This design was run with a modified .lib file in place of the original IHP SG13G2 PDK's. Gate delays, capacitances and power were changed (see the excerpt below), so these are not the results of the original IHP SG13G2. The PDK's .lef, .gds and wire RC files are unchanged.

**config.mk**
```make
export PLATFORM = ihp-sg13g2
export DESIGN_NAME = brake_signal_conditioner
export DESIGN_NICKNAME = d
export VERILOG_FILES = /design/src/rtl/brake_signal_conditioner.sv
export SDC_FILE = /design/constraint.sdc
export NUM_CORES = 1
export LEC_CHECK = 0
export ABC_AREA = 0
export BUFFER_PORTS_ARGS = -buffer_cell sg13g2_buf_4
export CAP_MARGIN = 0
export CORE_AREA = 20 20 83 86
export DETAILED_ROUTE_END_ITERATION = 8
export DIE_AREA = 0 0 103 106
export LIB_FILES = /design/modified/sg13g2_stdcell_typ_1p20V_25C.lib
export PLACE_DENSITY = 0.73
export SYNTH_ARGS = -nofsm -noshare
export SYNTH_HDL_FRONTEND = slang
export SYNTH_SLANG_ARGS = --single-unit
```
**constraint.sdc**
```tcl
create_clock -name c50M -period 2.7 [get_ports c50M]
set_clock_uncertainty 0.1 [all_clocks]
set_input_delay 0.27 -clock c50M [delete_from_list [all_inputs] [get_ports c50M]]
set_output_delay 0.27 -clock c50M [all_outputs]
set_load 0.01 [all_outputs]
```
**src/rtl/brake_signal_conditioner.sv**
```systemverilog
// brake_signal_conditioner
//
// Turns the raw, bouncy brake-lever switch into the clean brakeActive level
// for the brake light PWM controller. The switch is synchronized into the
// c50M domain and debounced. With the flash option built in, each new
// debounced press produces an attention-flash burst before steady-on.
//
// Build option:
//   BRAKE_FLASH_EN  defined   -> flash burst FSM (IDLE/FLASH_ON/FLASH_OFF/STEADY)
//                   undefined -> brakeActive is the debounced level, one cycle
//                                late (same latency as the flash build);
//                                flashing is tied low
//
// Parameters:
//   DEBOUNCE_CYCLES    stable cycles needed to accept a switch change (>= 1)
//   FLASH_HALF_CYCLES  length of each on and each off phase (>= 1)
//   FLASH_COUNT        on pulses per burst (>= 1)
//
// Ports:
//   c50M            in   50 MHz clock, the only clock
//   reset_n         in   asynchronous active-low reset
//   brakeSwitchRaw  in   raw lever switch, asynchronous, 1 = pressed
//   brakeActive     out  level for the brake light controller
//   brakeHeld       out  debounced lever level
//   flashing        out  1 while a burst is in progress

module brake_signal_conditioner #(
   parameter int DEBOUNCE_CYCLES   = 500000,
   parameter int FLASH_HALF_CYCLES = 3125000,
   parameter int FLASH_COUNT       = 4
) (
   input  logic c50M,
   input  logic reset_n,
   input  logic brakeSwitchRaw,
   output logic brakeActive,
   output logic brakeHeld,
   output logic flashing
);

   if (DEBOUNCE_CYCLES < 1 || FLASH_HALF_CYCLES < 1 || FLASH_COUNT < 1) begin : gBadParams
      $error("brake_signal_conditioner: all parameters must be >= 1");
   end

   localparam int DB_W = $clog2(DEBOUNCE_CYCLES + 1);
   localparam logic [DB_W-1:0] DB_LAST = DB_W'(DEBOUNCE_CYCLES - 1);

   logic            sync1;
   logic            sync2;
   logic [DB_W-1:0] dbCnt;

   // Two-flop synchronizer for the asynchronous switch
   always_ff @(posedge c50M or negedge reset_n) begin
      if (!reset_n) begin
         sync1 <= 1'b0;
         sync2 <= 1'b0;
      end else begin
         sync1 <= brakeSwitchRaw;
         sync2 <= sync1;
      end
   end

   // Debounce: any cycle of agreement restarts the count, so only a
   // disagreement lasting DEBOUNCE_CYCLES consecutive cycles is accepted.
   always_ff @(posedge c50M or negedge reset_n) begin
      if (!reset_n) begin
         dbCnt     <= '0;
         brakeHeld <= 1'b0;
      end else if (sync2 == brakeHeld) begin
         dbCnt <= '0;
      end else if (dbCnt == DB_LAST) begin
         dbCnt     <= '0;
         brakeHeld <= sync2;
      end else begin
         dbCnt <= dbCnt + DB_W'(1);
      end
   end

`ifdef BRAKE_FLASH_EN

   typedef enum logic [1:0] {
      IDLE      = 2'd0,
      FLASH_ON  = 2'd1,
      FLASH_OFF = 2'd2,
      STEADY    = 2'd3
   } flashState_e;

   // A single-cycle phase still needs a 1-bit timer
   localparam int PH_W = (FLASH_HALF_CYCLES > 1) ? $clog2(FLASH_HALF_CYCLES) : 1;
   localparam logic [PH_W-1:0] PH_LAST = PH_W'(FLASH_HALF_CYCLES - 1);
   localparam int PC_W = $clog2(FLASH_COUNT + 1);
   localparam logic [PC_W-1:0] PC_TOTAL = PC_W'(FLASH_COUNT);

   flashState_e     state;
   flashState_e     nextState;
   logic [PH_W-1:0] phaseTmr;
   logic [PC_W-1:0] pulseCnt;
   logic [PC_W-1:0] pulseNext;
   logic            phaseDone;
   logic            heldPrev;

   assign phaseDone = (phaseTmr == PH_LAST);
   assign pulseNext = pulseCnt + PC_W'(1);

   always_comb begin
      nextState = state;
      if (!brakeHeld) begin
         // Release wins over every other transition
         nextState = IDLE;
      end else begin
         case (state)
            IDLE:      if (!heldPrev) nextState = FLASH_ON;
            FLASH_ON:  if (phaseDone) nextState = FLASH_OFF;
            FLASH_OFF: if (phaseDone) nextState = (pulseNext == PC_TOTAL) ? STEADY : FLASH_ON;
            default:   nextState = STEADY;
         endcase
      end
   end

   // Outputs are registered from nextState so they change with the state
   always_ff @(posedge c50M or negedge reset_n) begin
      if (!reset_n) begin
         state       <= IDLE;
         phaseTmr    <= '0;
         pulseCnt    <= '0;
         heldPrev    <= 1'b0;
         brakeActive <= 1'b0;
         flashing    <= 1'b0;
      end else begin
         state    <= nextState;
         heldPrev <= brakeHeld;

         if (nextState != state) begin
            phaseTmr <= '0;
         end else if (state == FLASH_ON || state == FLASH_OFF) begin
            phaseTmr <= phaseTmr + PH_W'(1);
         end

         // Clearing while idle guarantees every burst starts from pulse one
         if (state == IDLE) begin
            pulseCnt <= '0;
         end else if (state == FLASH_OFF && phaseDone) begin
            pulseCnt <= pulseNext;
         end

         brakeActive <= (nextState == FLASH_ON) || (nextState == STEADY);
         flashing    <= (nextState == FLASH_ON) || (nextState == FLASH_OFF);
      end
   end

`else

   // Extra register keeps press/release latency equal to the flash build
   always_ff @(posedge c50M or negedge reset_n) begin
      if (!reset_n) begin
         brakeActive <= 1'b0;
      end else begin
         brakeActive <= brakeHeld;
      end
   end

   assign flashing = 1'b0;

`endif

endmodule
```
**ihp-sg13g2_excerpts/config.mk**
```make
# From ihp-sg13g2/config.mk (excerpt)
# A value set with ?= is a default, which the design's own settings replace.
export DONT_USE_CELLS += \
sg13g2_lgcp_1 \
sg13g2_sighold \
sg13g2_slgcp_1 \
sg13g2_dfrbp_2
export IO_PLACER_V ?= Metal2
export IO_PLACER_H ?= Metal3
export MIN_ROUTING_LAYER    ?= Metal2
export MAX_ROUTING_LAYER    ?= Metal5
```
**ihp-sg13g2_excerpts/tech.lef**
```lef
# From ihp-sg13g2/lef/sg13g2_tech.lef (excerpt)
LAYER Metal1
  TYPE ROUTING ;
  DIRECTION HORIZONTAL ;
  PITCH 0.42 ;
  WIDTH 0.16 ;
END Metal1
LAYER Metal2
  TYPE ROUTING ;
  DIRECTION VERTICAL ;
  PITCH 0.48 ;
  WIDTH 0.20 ;
END Metal2
LAYER Metal3
  TYPE ROUTING ;
  DIRECTION HORIZONTAL ;
  PITCH 0.42 ;
  WIDTH 0.20 ;
END Metal3
LAYER Metal4
  TYPE ROUTING ;
  DIRECTION VERTICAL ;
  PITCH 0.48 ;
  WIDTH 0.20 ;
END Metal4
LAYER Metal5
  TYPE ROUTING ;
  DIRECTION HORIZONTAL ;
  PITCH 0.42 ;
  WIDTH 0.20 ;
END Metal5
# From ihp-sg13g2/lef/sg13g2_stdcell.lef (excerpt)
SITE CoreSite
  CLASS CORE ;
  SIZE 0.48 BY 3.78 ;
END CoreSite
```
**ihp-sg13g2_excerpts/setRC.tcl**
```tcl
# From ihp-sg13g2/setRC.tcl (excerpt)
# Resistance in kohm and capacitance in pF, per um of wire. Final timing uses extracted values instead.
set_layer_rc -layer Metal2 -resistance 2.53519E-03 -capacitance 1.69121E-04
set_layer_rc -layer Metal3 -resistance 1.54329E-03 -capacitance 1.82832E-04
set_layer_rc -layer Metal4 -resistance 6.31424E-04 -capacitance 1.66454E-04
set_layer_rc -layer Metal5 -resistance 6.84051E-04 -capacitance 8.57431E-05
set_wire_rc -signal -resistance 2.07259E-03 -capacitance 1.73072E-04
set_wire_rc -clock -resistance 2.48603E-03 -capacitance 1.44812E-04
```
**ihp-sg13g2_excerpts/modified/cells.lib**
```liberty
/* modified .lib (not the original values) */
/* Excerpt of the modified library that the flow read. It holds, for a selection of cell families,
   the type with the most total area after synthesis. It also covers part of the worst setup path
   after synthesis. Delay tables are given for some arcs of that path, cut to the rows and columns
   near its slews and loads. Further tables are examples, with their first few index points only.
   Other cells, attributes and tables are omitted. */
/* /design/modified/sg13g2_stdcell_typ_1p20V_25C.lib (modified) */
library (sg13g2_stdcell_typ_1p20V_25C) {
  delay_model : table_lookup;
  capacitive_load_unit (1,pf);
  leakage_power_unit : "1pW";
  time_unit : "1ns";
  voltage_unit : "1V";
  nom_voltage : 1.2;
  power_lut_template (POWER_7x7ds1) {
    variable_1 : input_transition_time;
    variable_2 : total_output_net_capacitance;
  }
  lu_table_template (TIMING_DELAY_7x7ds1) {
    variable_1 : input_net_transition;
    variable_2 : total_output_net_capacitance;
  }
  power_lut_template (passive_POWER_7x1ds1) {
    variable_1 : input_transition_time;
  }
  cell (sg13g2_a21oi_1) {
    area : 9.072;
    cell_leakage_power : 123.635;
    pin (Y) {
      direction : "output";
      function : "!((A1*A2)+B1)";
      max_capacitance : 0.3;
      timing () {
        related_pin : "A2";
        timing_sense : negative_unate;
        timing_type : combinational;
        cell_rise (TIMING_DELAY_7x7ds1) {
          index_1 ("0.0186, 0.0966, 0.174");
          index_2 ("0.001, 0.0234");
          values ( \
            "0.049451, 0.167806", \
            "0.0748121, 0.197673", \
            "0.0901224, 0.222728" \
          );
        }
      }
    }
    pin (A1) {
      direction : "input";
      capacitance : 0.00409893;
    }
    pin (A2) {
      direction : "input";
      capacitance : 0.00414731;
    }
    pin (B1) {
      direction : "input";
      capacitance : 0.00391447;
    }
  }
  cell (sg13g2_and4_1) {
    area : 14.5152;
    cell_leakage_power : 97.2218;
    pin (X) {
      direction : "output";
      function : "(A*B*C*D)";
      max_capacitance : 0.3;
      timing () {
        related_pin : "A";
        timing_sense : positive_unate;
        timing_type : combinational;
        cell_rise (TIMING_DELAY_7x7ds1) {
          index_1 ("0.0186, 0.0966, 0.174");
          index_2 ("0.001, 0.0234, 0.039");
          values ( \
            "0.13654, 0.23598, 0.290662", \
            "0.172632, 0.272896, 0.32748", \
            "0.20211, 0.303474, 0.358422" \
          );
        }
      }
    }
    pin (A) {
      direction : "input";
      capacitance : 0.00260675;
    }
    pin (B) {
      direction : "input";
      capacitance : 0.00274537;
    }
    pin (C) {
      direction : "input";
      capacitance : 0.00274031;
    }
    pin (D) {
      direction : "input";
      capacitance : 0.00274907;
    }
  }
  cell (sg13g2_buf_1) {
    area : 7.2576;
    cell_leakage_power : 79.4282;
    pin (X) {
      direction : "output";
      function : "A";
      max_capacitance : 0.3;
      timing () {
        related_pin : "A";
        timing_sense : positive_unate;
        timing_type : combinational;
        cell_rise (TIMING_DELAY_7x7ds1) {
          index_1 ("0.0186, 0.0966, 0.174");
          index_2 ("0.001, 0.0234, 0.039");
          values ( \
            "0.0477129, 0.110702, 0.152535", \
            "0.0796553, 0.143259, 0.18516", \
            "0.0996365, 0.163948, 0.205769" \
          );
        }
      }
    }
    pin (A) {
      direction : "input";
      capacitance : 0.00310084;
    }
  }
  cell (sg13g2_dfrbpq_1) {
    area : 48.9888;
    cell_leakage_power : 306.31;
    pin (Q) {
      direction : "output";
      function : "IQ";
      max_capacitance : 0.3;
      timing () {
        related_pin : "CLK";
        timing_sense : non_unate;
        timing_type : rising_edge;
        cell_rise (TIMING_DELAY_7x7ds1) {
          index_1 ("0.0186, 0.0966");
          index_2 ("0.001, 0.0234");
          values ( \
            "0.198516, 0.281376", \
            "0.246231, 0.329822" \
          );
        }
      }
    }
    pin (CLK) {
      direction : "input";
      capacitance : 0.00318513;
      internal_power () {
        rise_power (passive_POWER_7x1ds1) {
          index_1 ("0.0186, 0.0966, 0.174");
          values ( \
            "0.0110468, 0.0106605, 0.0106869" \
          );
        }
      }
    }
    pin (D) {
      direction : "input";
      capacitance : 0.00163256;
    }
    pin (RESET_B) {
      direction : "input";
      capacitance : 0.00584966;
    }
    ff (IQ,IQN) {
      clear : "RESET_B'";
      clocked_on : "CLK";
      next_state : "D";
    }
  }
  cell (sg13g2_inv_1) {
    area : 5.4432;
    cell_leakage_power : 54.8128;
    pin (Y) {
      direction : "output";
      function : "!(A)";
      max_capacitance : 0.3;
      timing () {
        related_pin : "A";
        timing_sense : negative_unate;
        timing_type : combinational;
        cell_rise (TIMING_DELAY_7x7ds1) {
          index_1 ("0.0186, 0.0966");
          index_2 ("0.001, 0.0234, 0.039");
          values ( \
            "0.0222099, 0.0916887, 0.138388", \
            "0.0430201, 0.137569, 0.186129" \
          );
        }
      }
    }
    pin (A) {
      direction : "input";
      capacitance : 0.00324022;
    }
  }
  cell (sg13g2_mux2_1) {
    area : 18.144;
    cell_leakage_power : 157.657;
    pin (X) {
      direction : "output";
      function : "(!S*A0)+(S*A1)";
      max_capacitance : 0.3;
      timing () {
        related_pin : "A0";
        timing_sense : positive_unate;
        timing_type : combinational;
        cell_rise (TIMING_DELAY_7x7ds1) {
          index_1 ("0.0186, 0.0966, 0.174");
          index_2 ("0.001, 0.0234");
          values ( \
            "0.0964255, 0.182619", \
            "0.13977, 0.226369", \
            "0.169266, 0.256955" \
          );
        }
      }
    }
    pin (A0) {
      direction : "input";
      capacitance : 0.00330885;
    }
    pin (A1) {
      direction : "input";
      capacitance : 0.00343269;
    }
    pin (S) {
      direction : "input";
      capacitance : 0.00600987;
    }
  }
  cell (sg13g2_nand4_1) {
    area : 10.8864;
    cell_leakage_power : 97.9818;
    pin (Y) {
      direction : "output";
      function : "!(A*B*C*D)";
      max_capacitance : 0.3;
      timing () {
        related_pin : "A";
        timing_sense : negative_unate;
        timing_type : combinational;
        cell_fall (TIMING_DELAY_7x7ds1) {
          index_1 ("0.0966, 0.174");
          index_2 ("0.0234, 0.039");
          values ( \
            "0.274891, 0.400314", \
            "0.3088, 0.435013" \
          );
        }
      }
    }
    pin (A) {
      direction : "input";
      capacitance : 0.00401944;
    }
    pin (B) {
      direction : "input";
      capacitance : 0.00421448;
    }
    pin (C) {
      direction : "input";
      capacitance : 0.0042407;
    }
    pin (D) {
      direction : "input";
      capacitance : 0.00419908;
    }
  }
  cell (sg13g2_nor2_1) {
    area : 7.2576;
    cell_leakage_power : 55.5587;
    pin (Y) {
      direction : "output";
      function : "!(A+B)";
      max_capacitance : 0.3;
      timing () {
        related_pin : "A";
        timing_sense : negative_unate;
        timing_type : combinational;
        cell_rise (TIMING_DELAY_7x7ds1) {
          index_1 ("0.0186, 0.0966");
          index_2 ("0.001, 0.0234");
          values ( \
            "0.0415284, 0.171188", \
            "0.0649545, 0.202" \
          );
        }
      }
      internal_power () {
        related_pin : "B";
        rise_power (POWER_7x7ds1) {
          index_1 ("0.0186, 0.0966, 0.174");
          index_2 ("0.001, 0.0234, 0.039");
          values ( \
            "0.00191086, 0.00226826, 0.00227041", \
            "0.0018395, 0.00205158, 0.00208197", \
            "0.00197131, 0.00203266, 0.00204895" \
          );
        }
      }
    }
    pin (A) {
      direction : "input";
      capacitance : 0.00413532;
    }
    pin (B) {
      direction : "input";
      capacitance : 0.00396992;
    }
  }
  cell (sg13g2_o21ai_1) {
    area : 9.072;
    cell_leakage_power : 135.505;
    pin (Y) {
      direction : "output";
      function : "!((A1+A2)*B1)";
      max_capacitance : 0.3;
      timing () {
        related_pin : "A1";
        timing_sense : negative_unate;
        timing_type : combinational;
        cell_rise (TIMING_DELAY_7x7ds1) {
          index_1 ("0.0186, 0.0966");
          index_2 ("0.001, 0.0234, 0.039");
          values ( \
            "0.0621626, 0.207973, 0.307815", \
            "0.0886739, 0.23811, 0.338215" \
          );
        }
      }
    }
    pin (A1) {
      direction : "input";
      capacitance : 0.00360756;
    }
    pin (A2) {
      direction : "input";
      capacitance : 0.00357444;
    }
    pin (B1) {
      direction : "input";
      capacitance : 0.0034343;
    }
  }
  cell (sg13g2_or3_1) {
    area : 12.7008;
    pin (X) {
      direction : "output";
      function : "(A+B+C)";
      max_capacitance : 0.3;
      timing () {
        related_pin : "C";
        timing_sense : positive_unate;
        timing_type : combinational;
        cell_fall (TIMING_DELAY_7x7ds1) {
          index_1 ("0.0186, 0.0966");
          index_2 ("0.001, 0.0234");
          values ( \
            "0.132915, 0.221085", \
            "0.16674, 0.255678" \
          );
        }
      }
    }
    pin (A) {
      direction : "input";
      capacitance : 0.00391729;
    }
    pin (B) {
      direction : "input";
      capacitance : 0.00381672;
    }
    pin (C) {
      direction : "input";
      capacitance : 0.00362865;
    }
  }
  cell (sg13g2_or4_1) {
    area : 14.5152;
    cell_leakage_power : 107.975;
    pin (X) {
      direction : "output";
      function : "(A+B+C+D)";
      max_capacitance : 0.3;
    }
    pin (A) {
      direction : "input";
      capacitance : 0.00390765;
    }
    pin (B) {
      direction : "input";
      capacitance : 0.0037707;
    }
    pin (C) {
      direction : "input";
      capacitance : 0.00372123;
    }
    pin (D) {
      direction : "input";
      capacitance : 0.00359726;
    }
  }
  cell (sg13g2_tielo) {
    area : 7.2576;
    cell_leakage_power : 65.9467;
    pin (L_LO) {
      direction : "output";
      function : "0";
    }
  }
  cell (sg13g2_xnor2_1) {
    area : 14.5152;
    cell_leakage_power : 116.86;
    pin (Y) {
      direction : "output";
      function : "!(A^B)";
      max_capacitance : 0.3;
      timing () {
        related_pin : "A";
        timing_sense : non_unate;
        timing_type : combinational;
        cell_rise (TIMING_DELAY_7x7ds1) {
          index_1 ("0.0186, 0.0966, 0.174");
          index_2 ("0.001, 0.0234");
          values ( \
            "0.0440608, 0.150996", \
            "0.0663696, 0.177052", \
            "0.0802282, 0.199557" \
          );
        }
      }
      internal_power () {
        related_pin : "B";
        rise_power (POWER_7x7ds1) {
          index_1 ("0.0186, 0.0966, 0.174");
          index_2 ("0.001, 0.0234");
          values ( \
            "0.00612509, 0.00609963", \
            "0.00586545, 0.00598684", \
            "0.00586975, 0.00599758" \
          );
        }
      }
    }
    pin (A) {
      direction : "input";
      capacitance : 0.00624019;
    }
    pin (B) {
      direction : "input";
      capacitance : 0.00564802;
    }
  }
}
```
# results with the modified .lib
* The excerpt's cells in the synthesized netlist *
instances and area
  cell                          number  area (um^2)
  dfrbpq_1                      23      1,126.7
  xnor2_1                       13      188.7
  nor2_1                        20      145.2
  nand4_1                       6       65.3
  buf_1                         5       36.3
  o21ai_1                       3       27.2
  inv_1                         4       21.8
  a21oi_1                       2       18.1
  mux2_1                        1       18.1
  and4_1                        1       14.5
  or4_1                         1       14.5
  or3_1                         1       12.7
  tielo                         1       7.3
  types not in the excerpt (8)  28      286.7
  all cells                     109     1,983.1

* Cell delays on the worst setup path before layout *
OpenSTA, ideal clock, no wires.

start of the path
  path kind = register -> register
  launch clock arrival = 0.0000 ns

arcs
  cell      timing arc  edges       input slew (ns)  fanout  load capacitance (pF)  arc delay (ns)  output arrival (ns)
  dfrbpq_1  CLK->Q      rise->rise  0.0000           5       0.0218                 0.2640          0.2640
  nand4_1   A->Y        rise->fall  0.1232           7       0.0265                 0.3116          0.5756
  or4_1     D->X        fall->fall  0.3255           3       0.0102                 0.3121          0.8877
  or3_1     C->X        fall->fall  0.0829           1       0.0041                 0.1730          1.0607
  a21oi_1   A2->Y       fall->rise  0.0448           1       0.0016                 0.0613          1.1220

end of the path
  arrival = 1.1220 ns
  data required time = 2.4415 ns
  setup slack = 1.3196 ns

# results with the modified .lib
==> impl_metrics.yaml <==
power:
  pwr_density_cell_mw_per_mm2: 283
  total_leakage_power_nw: 117
  peakVddDrop_mv: 2.39
grt:
  metal2_usage: 0.108
  grt_use_total: 0.0388
  busiest_layer: "Metal2"
  maximum_number_of_pins_on_one_net_before_global_route_repair: 9
  grt_pass1_vias: 760
  globalRoute.totalOverflow: 0
  grt.metal4_usage: 0
  grt_pass1_wl_mm: 4.47
  antenna_found_initial: 0
  metal3_usage: 0.0556
setup_path:
  crit_type: "reg -> reg"
  cp_slowest_cell: "o21ai_1"
  timing.rr.end: "dbCnt[16]"
  setup.worst_path.end_class: "flip-flop"
  reg2reg_from: "dbCnt[0]"
  critical_path.top_delay_family: "simple AND/OR/NAND/NOR gates"
  maximum_cell_stage_delay_along_the_critical_path_ns: 0.40
  worstPathRequired_ns: 2.64
  maximum_fanout_along_the_worst_path: 7
  worst_endpoint_data_arrival_time_ns: 1.56
  worstRegToRegCells: 4
  crit_path_start_kind: "flip-flop"
  r2r_setup_slack_ns: 1.08
  path_buf_inv: 0
  crit_path_cell_trace: "and4_1, nand4_1, o21ai_1, nor2_1"
cts:
  cts_htree_levels: 2
  latest_clock_arrival_within_the_worst_skew_pair_ns: 0.21
  tritoncts: "built"
  clkSinkCount: 23
  ctsHoldBuffers: 0
  cts_root_cell: "buf_2"
  cts_inserted_buffers: 5
  cts.clk_slew.worst_paths_ns: 0.07
  cts_setup_buffers: 0
  postCtsResizedCells: 0
  deepest_clock_path_buffer_count: 2
timing:
  grt_setup_unrepaired: "false"
  final_max_slew_viol_count: 0
  hold_slack_ns: 0.0455
  post-route-worst-setup-slack_ns: 1.08
  fin_crit_ns: 1.62
  number_of_max_fanout_violations_in_the_final_report: 0
  worstMarginPinSlew_ns: 0.424
  fmaxAchievable_mhz: 618
  worst_slew_margin_rel: 0.831
  final-setup-viol-count: 0
  finalHoldViolCount: 0
  final.period_utilization: 0.600
  setup_tns_ns: 0
die:
  ioPinCount: 6
  floorplan.core_area_sq_mm: 0.00377
  tap_cells: 0
  horizontal_extent_of_the_die_um: 103
  start_util: 0.525
  rows: 16
  design.die.area_sq_mm: 0.0109
  die_height_um: 106
finish:
  final_net_count: 124
  layout-area-overhead-vs-synth_pct: 5.86
  finish.utilization: 0.556
  insertedDiodeCount: 0
  layout-drive-gt1-share: 0.0750
synth:
  post_synthesis_cell_area_sq_mm: 0.00198
  yosysWarningCount: 1
  synth_largest_area_cell: "dfrbpq_1"
  syn_inst: 109
  post_synth_main_area_contributors: "dfrbpq_1 (57%), xnor2_1 (9.5%), nor2_1 (7.3%), nor4_1 (3.8%), nand4_1 (3.3%)"
  synth.distinct_cells: 21
  synth.ff_latch_count: 23
  ys_seq_area_frac: 0.568
  synth_top_cell_area_share: 0.568
  mappedNetlistNets: 112
  synthesis.area_per_instance_sq_um: 18.2
placement:
  post-dp-hpwl_mm: 2.01
  place_ws_ns: 1.11
  port_buffers: 4
  place.gp.congestion: 0.453
detailed_routing:
  routed_wire_length_per_instance_um: 22.5
  routed_via_density: 6.38
  ant_nets: 0
  wl_mm: 2.70
  drc_errors: 0
  drtIter0Drc: 41
  drt-pass1-iter-count: 2
  via_count: 766
flow_run:
  max_cap_violations: 0
hold_path:
  hold_path_end: "sync1"
  hold_depth: 1
  holdCritPathClass: "in -> reg"
  min_from: "brakeSwitchRaw"
run_status:
  status: "completed"
-- metrics by stage --
step	instances	cell area, sq um	total power [W]
CTS	120	2100	0.000596
detailed placement	114	2050	0.000488
finish	120	2100	0.000594
floorplan	109	1980	0.000479
global route	120	2100	0.000609
global placement	114	2050	0.000487
-- sequential cells by signal (all words and copies together) (netlist names) --
signal and flops:
dbCnt 19, brakeHeld 1, brakeActive 1, sync1 1, sync2 1
-- worst max path at each step --
stage | depth (start not counted) | startpoint | to
after floorplan | 4 | dbCnt[7] | dbCnt[17]
after detailed placement | 4 | dbCnt[0] | dbCnt[16]
after global routing | 4 | dbCnt[7] | dbCnt[18]
after CTS | 4 | dbCnt[0] | dbCnt[16]
after global placement | 4 | dbCnt[0] | dbCnt[8]
final | 4 | dbCnt[0] | dbCnt[16]
-- layer usage --
metal   routed length (um)  part of all wire
Metal2                1560              0.58
Metal3                1120              0.42
Metal4                  17            0.0063
Metal5                   0                 0
-- final cells by class --
cell class / count / area [sq um]
Timing Repair Buffer: 10 / 102
Fill cell: 205 / 1670
Clock inverter: 1 / 5.44
Tie cell: 1 / 7.26
Multi-Input combinational cell: 76 / 791
Inverter: 4 / 21.8
Sequential cell: 23 / 1130
Clock buffer: 5 / 45.4
-- report_power, final --
part / switching, W / total [W] / internal [W]
clock: 0.0000778 / 0.000116 / 0.0000381
sequential: 0.00000371 / 0.000464 / 0.000461
combinational: 0.0000102 / 0.0000143 / 0.00000408
total: 0.0000917 / 0.000594 / 0.000503
-- kinds of logic after synthesis --
group,after synthesis,synth area share
other cells,1,0.00366
simple gates,53,0.242
buf+inv,9,0.0293
xor+xnor,17,0.124
compound gates,5,0.0229
mux,1,0.00915
flops,23,0.568
-- cell usage after synthesis --
cell	count
and4_1	1
inv_1	4
dfrbpq_1	23
and3_1	1
nand3_1	5
or3_1	1
o21ai_1	3
xor2_1	4
or4_1	1
nor3_1	3
nor2b_1	2
tielo	1
buf_1	5
nand4_1	6
a21oi_1	2
mux2_1	1
nand2_1	5
nor2_1	20
nor4_1	7
nand3b_1	1
xnor2_1	13
-- cell usage in the layout, fill, tap and decap left out --
cell / n
a21oi_1: 2
and3_1: 1
and4_1: 1
buf_1: 6
buf_2: 5
buf_4: 4
dfrbpq_1: 23
inv_1: 5
mux2_1: 1
nand2_1: 5
nand3_1: 5
nand3b_1: 1
nand4_1: 6
nor2_1: 20
nor2b_1: 2
nor3_1: 3
nor4_1: 7
o21ai_1: 3
or3_1: 1
or4_1: 1
tielo: 1
xnor2_1: 13
xor2_1: 4
-- worst register-to-register path, stage by stage (launching register included) --
cell      delay, ns
dfrbpq_1       0.33
and4_1         0.32
nand4_1        0.19
o21ai_1        0.40
nor2_1         0.12
Power figures use the tool's default switching activity.
